## src/rtl/fifo_arb_pkg.sv

```systemverilog
// Shared types and width helpers for the FIFO write-port arbiter.
package fifo_arb_pkg;

    typedef enum logic {
        IDLE = 1'b0,
        OWN  = 1'b1
    } arb_state_e;

    // Width of a producer index (owner, rr_ptr, grant_id).
    function automatic int idx_w(input int num_req);
        return (num_req > 1) ? $clog2(num_req) : 1;
    endfunction

    // Width of the burst counter, which must hold 0..MAX_BURST.
    function automatic int cnt_w(input int max_burst);
        return $clog2(max_burst + 1);
    endfunction

endpackage

```

## src/rtl/fifo_rr_pick.sv

```systemverilog
// Rotating-priority picker: first set request at or after ptr_i, modulo N.
module fifo_rr_pick #(
    parameter int N  = 4,
    parameter int IW = 2
) (
    input  logic [N-1:0]  req_i,
    input  logic [IW-1:0] ptr_i,
    output logic          found_o,
    output logic [IW-1:0] idx_o
);

    // Scan from the farthest offset down so the nearest hit is written last.
    always_comb begin
        int j;
        found_o = 1'b0;
        idx_o   = '0;
        for (int i = N - 1; i >= 0; i--) begin
            j = int'(ptr_i) + i;
            if (j >= N) j = j - N;
            if (req_i[j]) begin
                found_o = 1'b1;
                idx_o   = IW'(j);
            end
        end
    end

endmodule

```

## src/rtl/fifo_wr_arbiter.sv

```systemverilog
// Round-robin, burst-locking arbiter sharing one FIFO write port between producers.
module fifo_wr_arbiter
    import fifo_arb_pkg::*;
#(
    parameter int NUM_REQ    = 4,
    parameter int DATA_WIDTH = 32,
    parameter int MAX_BURST  = 4
) (
    input  logic                          clk,
    input  logic                          reset,
    input  logic [NUM_REQ-1:0]            req_valid,
    input  logic [NUM_REQ*DATA_WIDTH-1:0] req_data,
    output logic [NUM_REQ-1:0]            req_ready,
    input  logic                          fifo_full,
    output logic                          fifo_we,
    output logic [DATA_WIDTH-1:0]         fifo_data,
    output logic [$clog2(NUM_REQ)-1:0]    grant_id,
    output logic                          busy
);

    localparam int IW = idx_w(NUM_REQ);
    localparam int CW = cnt_w(MAX_BURST);
    localparam logic [CW-1:0] CNT_ONE = CW'(1);
    localparam logic [CW-1:0] CNT_MAX = CW'(MAX_BURST);
    localparam logic [IW-1:0] IDX_ONE = IW'(1);
    localparam logic [IW-1:0] IDX_LAST = IW'(NUM_REQ - 1);

    arb_state_e    state_q, state_d;
    logic [IW-1:0] owner_q, owner_d;
    logic [CW-1:0] burst_cnt_q, burst_cnt_d;
    logic [IW-1:0] rr_ptr_q, rr_ptr_d;

    logic          pick_found;
    logic [IW-1:0] pick_idx;
    logic          owner_live;
    logic          sel_found;
    logic [IW-1:0] sel_idx;
    logic          xfer;

    fifo_rr_pick #(
        .N  (NUM_REQ),
        .IW (IW)
    ) u_pick (
        .req_i   (req_valid),
        .ptr_i   (rr_ptr_q),
        .found_o (pick_found),
        .idx_o   (pick_idx)
    );

    // Holding reset low masks every output, whatever the producers drive.
    assign owner_live = (state_q == OWN) && req_valid[owner_q];
    assign sel_found  = reset && (owner_live || pick_found);
    assign sel_idx    = owner_live ? owner_q : pick_idx;
    assign xfer       = sel_found && !fifo_full;

    always_comb begin
        fifo_we   = sel_found;
        fifo_data = sel_found ? req_data[sel_idx*DATA_WIDTH +: DATA_WIDTH] : '0;
        grant_id  = sel_found ? sel_idx : '0;
        busy      = reset && (state_q == OWN);
        req_ready = '0;
        if (xfer) req_ready[sel_idx] = 1'b1;
    end

    always_comb begin
        state_d     = state_q;
        owner_d     = owner_q;
        burst_cnt_d = burst_cnt_q;
        rr_ptr_d    = rr_ptr_q;
        if (xfer) begin
            if (state_q == IDLE || sel_idx != owner_q) begin
                owner_d     = sel_idx;
                burst_cnt_d = CNT_ONE;
                rr_ptr_d    = (sel_idx == IDX_LAST) ? '0 : sel_idx + IDX_ONE;
                state_d     = (MAX_BURST == 1) ? IDLE : OWN;
            end else if (burst_cnt_q + CNT_ONE == CNT_MAX) begin
                burst_cnt_d = '0;
                state_d     = IDLE;
            end else begin
                burst_cnt_d = burst_cnt_q + CNT_ONE;
            end
        end else if (state_q == OWN && !req_valid[owner_q]) begin
            state_d = IDLE;
        end
    end

    always_ff @(posedge clk or negedge reset) begin
        if (!reset) begin
            state_q     <= IDLE;
            owner_q     <= '0;
            burst_cnt_q <= '0;
            rr_ptr_q    <= '0;
        end else begin
            state_q     <= state_d;
            owner_q     <= owner_d;
            burst_cnt_q <= burst_cnt_d;
            rr_ptr_q    <= rr_ptr_d;
        end
    end

endmodule
```

## config.mk

```make
export PLATFORM = asap7
export DESIGN_NAME = fifo_wr_arbiter
export DESIGN_NICKNAME = d
export VERILOG_FILES = /design/src/rtl/fifo_arb_pkg.sv /design/src/rtl/fifo_rr_pick.sv /design/src/rtl/fifo_wr_arbiter.sv
export SDC_FILE = /design/constraint.sdc
export NUM_CORES = 1
export LEC_CHECK = 0
export ABC_CLOCK_PERIOD_IN_PS = 293
export BUFFER_PORTS_ARGS = -buffer_cell BUFx2_ASAP7_75t_R
export CORE_ASPECT_RATIO = 1.75
export CORE_UTILIZATION = 39
export CORNER = TC
export DETAILED_ROUTE_END_ITERATION = 7
export HOLD_SLACK_MARGIN = 2.0
export MAX_ROUTING_LAYER = M5
export PLACE_DENSITY_LB_ADDON = 0.25
export SLEW_MARGIN = 20
export SYNTH_ARGS = -nofsm -noshare
export SYNTH_HDL_FRONTEND = slang
export SYNTH_SLANG_ARGS = --single-unit
```

## constraint.sdc

```tcl
# times in ps, capacitances in fF
create_clock -name clk -period 293 [get_ports clk]
set_input_delay 29.3 -clock clk [delete_from_list [all_inputs] [get_ports clk]]
set_output_delay 29.3 -clock clk [all_outputs]
set_load 10 [all_outputs]
```

==> results.md, run 1 <==
* Chip Height at 13.3 um
* Netlist Area Pre-Place at 28.6 um2
* Grt ovf at 0
* Total Wirelength at 1.08 mm
* Crit Path Class: register to output port
* Sink Count at 8
* Fin. max-slew vios at 0
* Worst Setup SP: owner_q[1]$_DFFE_PN0P_
* Slew @ Worst Pin at 63.3 ps
* DRC violation count after routing at 0
* CTS Root Cell: BUFx4
* First-pass GRT wire length at 1.62 mm
* Slew HR at 80.2%
* Final Cycle Share at 140%
* Ant diodes at 0
* Leading cell types in the layout, fill and taps excluded: BUFx2 (137), AO21x1 (66), AND2x2 (63)
* # port buffers at 174
* Nets@finish at 610
* Row cnt at 41
* Setup ws final at -116 ps
* Worst hold path type: input pin to async pin
* GR Util All Layers at 14.6%
* DP Wirelength at 818 um
* Drt pass-1 iters at 4
* Mean Syn Cell Area at 0.107 um2
* Critical path arrival at 379 ps
* FF+latch count, synth at 8
* Area Overhead vs Synth at 80.2%
* Design area at 51.5 um2
* Synth warn at 1
* RSZ-0062 raised after global routing: yes
* H-tree depth at 1
* Status: finished, violations left
* Reg2Reg Depth at 10
* Syn Inst Count at 266
* Worst VDD drop at 0.00782 V
* Via-to-Cell Ratio at 6.26
* Post-synthesis sequential area ratio at 10.6%
* Largest net degree at the start of global routing at 33
* FMAX at 2450 MHz
* Max-cap viol count at 0
* CTS max path bufs at 2
* FF-to-FF Start: owner_q[1]$_DFFE_PN0P_
* Count of different cell masters after synthesis at 34
* CP endpoint kind: output port
* Via count at 3,473
* RR Endpoint: rr_ptr_q[1]$_DFFE_PN0P_
* Crit path required time at 264 ps
* Die width at 8.47 um
* CTS tree: built
* # IOs at 175
* Fraction of layout cells with a size suffix above 1 at 73.6%
* Final Hold Fails at 0
* Clock Skews at 1.25 ps
* Util after Layout at 72.4%
* Most common cell after layout, fill and taps aside: BUFx2
* Worst skew pair latency at 46 ps
* Final setup viols at 46
* Critical path peak fanout at 13
* Cts bufs inserted at 3
* Area share of the largest cell type after synthesis at 20.5%
* Wire per inst at 1.94 um
* Clock transition at path regs at 12 ps
* Core area at 71.1 um2
* Power per Cell Area at 29,200 nW/um2
* Starting Density at 40.2%
* Leak at 0.0524 uW
* Dpl ws at -76.7 ps
* Routability cong. at 0.618
* Critical path launch point type: register
* Fin crit period at 409 ps
* Synth top area cells: AND2x2 (21%), AO21x1 (21%), AO22x2 (16%)
* Vias in the first global route at 3,434
* R2R Setup Slk at -53 ps
* Dominant cell type by area after synthesis: AND2x2
* CP endpoint: fifo_data[18]
* Cell Area, Placed at 45.4 um2
* Die area at 113 um2
* Violated checks: setup timing
* Post-route ant nets at 0
* Detailed Route Iter0 Violations at 28
[cells by family after synthesis]
logic type | after synthesis | synth area share (%)
compound gates | 122 | 46.5
xor+xnor | 2 | 1.17
buf+inv | 35 | 9.85
flops | 8 | 10.6
other cells | 1 | 0.153
simple gates | 98 | 31.7
[where the power goes]
part           total [uW]  leakage (uW)  internal, uW  switching [uW]
combinational        1410        0.0506           703             704
sequential           66.8       0.00142          51.7            15.1
clock                28.6      0.000358          18.3            10.3
total                1500        0.0524           773             729
[stage by stage]
step                      setup TNS, ps  hold slack, ps  power (uW)  std cells
final                             -4335            10.7        1500        555
after global routing              -4821            10.1        1550        555
after CTS                         -4246            10.0        1470        553
after detailed placement          -2720            44.7        1210        539
after global placement            -2511            44.3        1200        539
after floorplan                   -1938            8.14        1040        273
[worst min-delay path by stage]
stage | from | to | slack [ps] | cells past startpoint
floorplan | reset | burst_cnt_q[0]$_DFFE_PN0P_ | 8 | 0
global placement | reset | rr_ptr_q[0]$_DFFE_PN0P_ | 44 | 2
detailed placement | reset | rr_ptr_q[0]$_DFFE_PN0P_ | 45 | 2
CTS | reset | rr_ptr_q[0]$_DFFE_PN0P_ | 10 | 3
global route | reset | rr_ptr_q[0]$_DFFE_PN0P_ | 10 | 3
finish | reset | rr_ptr_q[0]$_DFFE_PN0P_ | 11 | 3
[Yosys cell counts, drive strengths merged]
master / instances
AOI21: 6
OA21: 6
OR2: 3
OAI22: 1
NOR2: 5
XNOR2: 2
AO21: 67
OR4: 1
DFFASRHQN: 8
OAI21: 3
BUF: 24
TIEHI: 1
AOI211: 1
OR3: 5
AO22: 32
NAND2: 7
AND2: 68
AND4: 1
OA211: 4
AND3: 6
NOR3: 1
NAND3: 1
AO221: 2
INV: 11
[state kept, by name (all words and copies together), names as in the netlist]
signal / cells
state_q: 1
owner_q: 2
burst_cnt_q: 3
rr_ptr_q: 2
[cell type report]
type / count / area [um2]
Sequential cell: 8 / 3.03
Tie cell: 8 / 0.350
Fill cell: 356 / 19.6
Tap cell: 82 / 2.39
Timing Repair Buffer: 221 / 21.7
Inverter: 11 / 0.510
Clock buffer: 3 / 0.306
Multi-Input combinational cell: 222 / 23.2
[repair_timing]
action / 4_1_cts / 5_1_grt
cloned: 3 / 2
setup buffers: 7 / 1
pin swaps: 9 / 9
hold endpoints to repair: 8 / 0
endpoints found under the setup margin: 46 / 46
hold buffers: 1 / 0
resized for setup: 133 / 13
[layer usage]
metal	global-route usage [%]	wire length, um
M4	3.77	150
M7	-	0
M2	19.7	295
M3	23.7	510
M5	7.24	121
M6	-	0
[critical path: stages, from the launching register on]
cell and delay [ps]:
DFFASRHQNx1 80, NAND2x2 15, OA211x2 40, OR3x2 43
AOI21x1 17, BUFx6f 25, BUFx12f 22, AND2x2 20
AO21x1 18, AO22x2 27, BUFx6f 23
Note: power is estimated with default switching activity, not from simulation.
==> run 2, diff against run 1 <==
--- a/config.mk
+++ b/config.mk
@@ -5,10 +5,10 @@
 export SDC_FILE = /design/constraint.sdc
 export NUM_CORES = 1
 export LEC_CHECK = 0
-export ABC_CLOCK_PERIOD_IN_PS = 293
+export ABC_CLOCK_PERIOD_IN_PS = 378
 export BUFFER_PORTS_ARGS = -buffer_cell BUFx2_ASAP7_75t_R
 export CORE_ASPECT_RATIO = 1.75
-export CORE_UTILIZATION = 39
+export CORE_UTILIZATION = 43
 export CORNER = TC
 export DETAILED_ROUTE_END_ITERATION = 7
 export HOLD_SLACK_MARGIN = 2.0
==> constraint.sdc (replaced) <==
# times in ps, capacitances in fF
create_clock -name clk -period 378 [get_ports clk]
set_input_delay 37.8 -clock clk [delete_from_list [all_inputs] [get_ports clk]]
set_output_delay 37.8 -clock clk [all_outputs]
set_load 10 [all_outputs]
==> run 2 against run 1 <==
  * The run still ends with setup timing unresolved
  * Die area down 7.5%
  * Clock skew grew 0.81 ps
  * Sequential cell count unchanged
  * Sequential power shrank 15%
  * Clock power shrank 42%
  * Cell area shrank 5.3%
  * First-iteration DRC count is 64% higher
  * Register-to-register slack better by 76 ps
  * Global-route usage increased by 0.58 points
  * Non-clock buffer count down 15
  * Largest cell class unchanged
  * Largest power group unchanged
==> results.md, run 2 (synthesis gave the netlist of run 1 again) <==
* Status: finished, violations left
* Violated checks: setup timing
* Final Hold Fails at 0
* M4 Use GR at 3.13%
* Critical path arrival at 381 ps
* Area Overhead vs Synth at 70.7%
* Crit path required time at 340 ps
* Vias in the first global route at 3,338
* H-tree depth at 1
* Design area at 48.8 um2
* Register area at 3.03 um2
* Slew HR at 77.7%
* Largest reg by FF count: burst_cnt_q
* M2 wire length at 316 um
* GRT M3 Usage at 24.2%
* Fin crit period at 419 ps
* Die area at 104 um2
* Core area at 64.3 um2
* Post-route ant nets at 0
* Sink Count at 8
* Crit Path Class: register to output port
* GRT busiest layer: M3
* Fin. max-slew vios at 0
* M4 wire length at 118 um
* R2R Setup Slk at 23 ps
* Nets@finish at 596
* GR Util All Layers at 15.2%
* Via count at 3,398
* FF-to-FF Start: owner_q[1]$_DFFE_PN0P_
* Most common cell after layout, fill and taps aside: BUFx2
* Worst hold path type: input pin to async pin
* DP Wirelength at 810 um
* Max-cap viol count at 0
* Die width at 8.16 um
* Setup ws final at -41.1 ps
* Ant diodes at 0
* Footprint of the multi-input gates at 23.4 um2
* Critical path peak fanout at 10
* Clock Skews at 2.06 ps
* Detailed Route Iter0 Violations at 46
* CTS max path bufs at 2
* DRC violation count after routing at 0
* Starting Density at 44.5%
* Total Wirelength at 1.08 mm
* First-pass GRT wire length at 1.57 mm
* Cell Area, Placed at 43.0 um2
* Cts bufs inserted at 3
* Final setup viols at 37
* Clock transition at path regs at 16 ps
* Grt M2 use at 21.6%
* Max reg flops at 3
* Largest registers: burst_cnt_q (3), owner_q (2), rr_ptr_q (2)
* Chip Height at 12.8 um
* FMAX at 2390 MHz
* Fraction of layout cells with a size suffix above 1 at 72.3%
* Placed insts at 515
* Final standard cell count with taps included and fillers excluded at 537
* Via-to-Cell Ratio at 6.33
* CP endpoint kind: output port
* Drt pass-1 iters at 4
* Routability cong. at 0.627
* Slew @ Worst Pin at 71.3 ps
* Final Cycle Share at 111%
* Critical path launch point type: register
* Row cnt at 39
* RSZ-0062 raised after global routing: yes
* Grt ovf at 0
* Worst skew pair latency at 37 ps
* # IOs at 175
* Reg2Reg Depth at 10
* CTS tree: built
* # port buffers at 174
* M3 wire len at 516 um
* RR Endpoint: rr_ptr_q[1]$_DFFE_PN0P_
* Worst VDD drop at 0.00519 V
* Largest net degree at the start of global routing at 43
* Wire per inst at 2.01 um
* CTS Root Cell: BUFx2
* Leak at 0.0476 uW
* Power per Cell Area at 22,600 nW/um2
* Leading cell types in the layout, fill and taps excluded: BUFx2 (140), AO21x1 (66), AND2x2 (60)
* Fillers at 346
==> run 2: cell types whose count changed in the layout (fill, tap and decap cells not counted), sizes merged <==
cell | previous run | this run
BUF | 224 | 209
AND2 | 68 | 69
==> run 2: repair_timing <==
item,4_1_cts,5_1_grt
hold endpoints to repair,8,0
setup buffers,8,5
pin swaps,5,4
cloned,3,3
hold buffers,1,0
setup endpoints to repair,38,38
gates resized for setup,123,19
==> run 2: layout make-up <==
type                       count  share of cell area (%)
sequential                     8                    6.22
inverter                      11                   0.987
tap                           78                    4.66
timing repair buffer         206                    39.0
tie                            8                   0.717
clock buffer                   3                   0.448
multi-input combinational    223                    48.0
==> run 2: routing by layer <==
metal  vias to the layer above  share of wire [%]
M5                           0                 12
M7                           -                  0
M4                         115                 11
M2                        1664                 29
M3                         299                 48
M6                           0                  0
M1                        1320                  -
==> run 2: power breakdown <==
group | total, uW | switching [uW] | internal [uW]
registers | 56.8 | 16.7 | 40.0
logic | 1030 | 530 | 498
clock network | 16.5 | 8.38 | 8.12
total | 1100 | 555 | 546
==> run 2: worst max-delay path by stage <==
stage / end / startpoint
after floorplan: fifo_data[19] / owner_q[0]$_DFFE_PN0P_
after global placement: fifo_data[15] / owner_q[1]$_DFFE_PN0P_
after detailed placement: fifo_data[15] / owner_q[1]$_DFFE_PN0P_
after CTS: fifo_data[16] / owner_q[1]$_DFFE_PN0P_
after global routing: fifo_data[16] / owner_q[1]$_DFFE_PN0P_
final: fifo_data[19] / owner_q[1]$_DFFE_PN0P_
==> run 2: metrics by stage <==
step	hold WS [ps]	setup TNS [ps]	utilization, %	setup slack [ps]	power [uW]
after floorplan	16.6	0	-	13.8	780
after global placement	40.5	0	67.0	0.720	889
after detailed placement	40.7	-113	67.0	-7.36	896
after CTS	13.8	-1011	73.9	-32.9	1060
after global routing	12.4	-1702	75.9	-51.5	1130
final	14.1	-1348	75.9	-41.1	1100
==> run 2: worst max-delay path: stages, from the launching register on <==
cell and delay (ps):
DFFASRHQNx1 86, NAND2x2 16, OA211x2 41, OR3x2 43, NAND2x1 16, OA21x2 32, NOR2x2 23, BUFx6f 30
AO22x2 29, BUFx6f 22
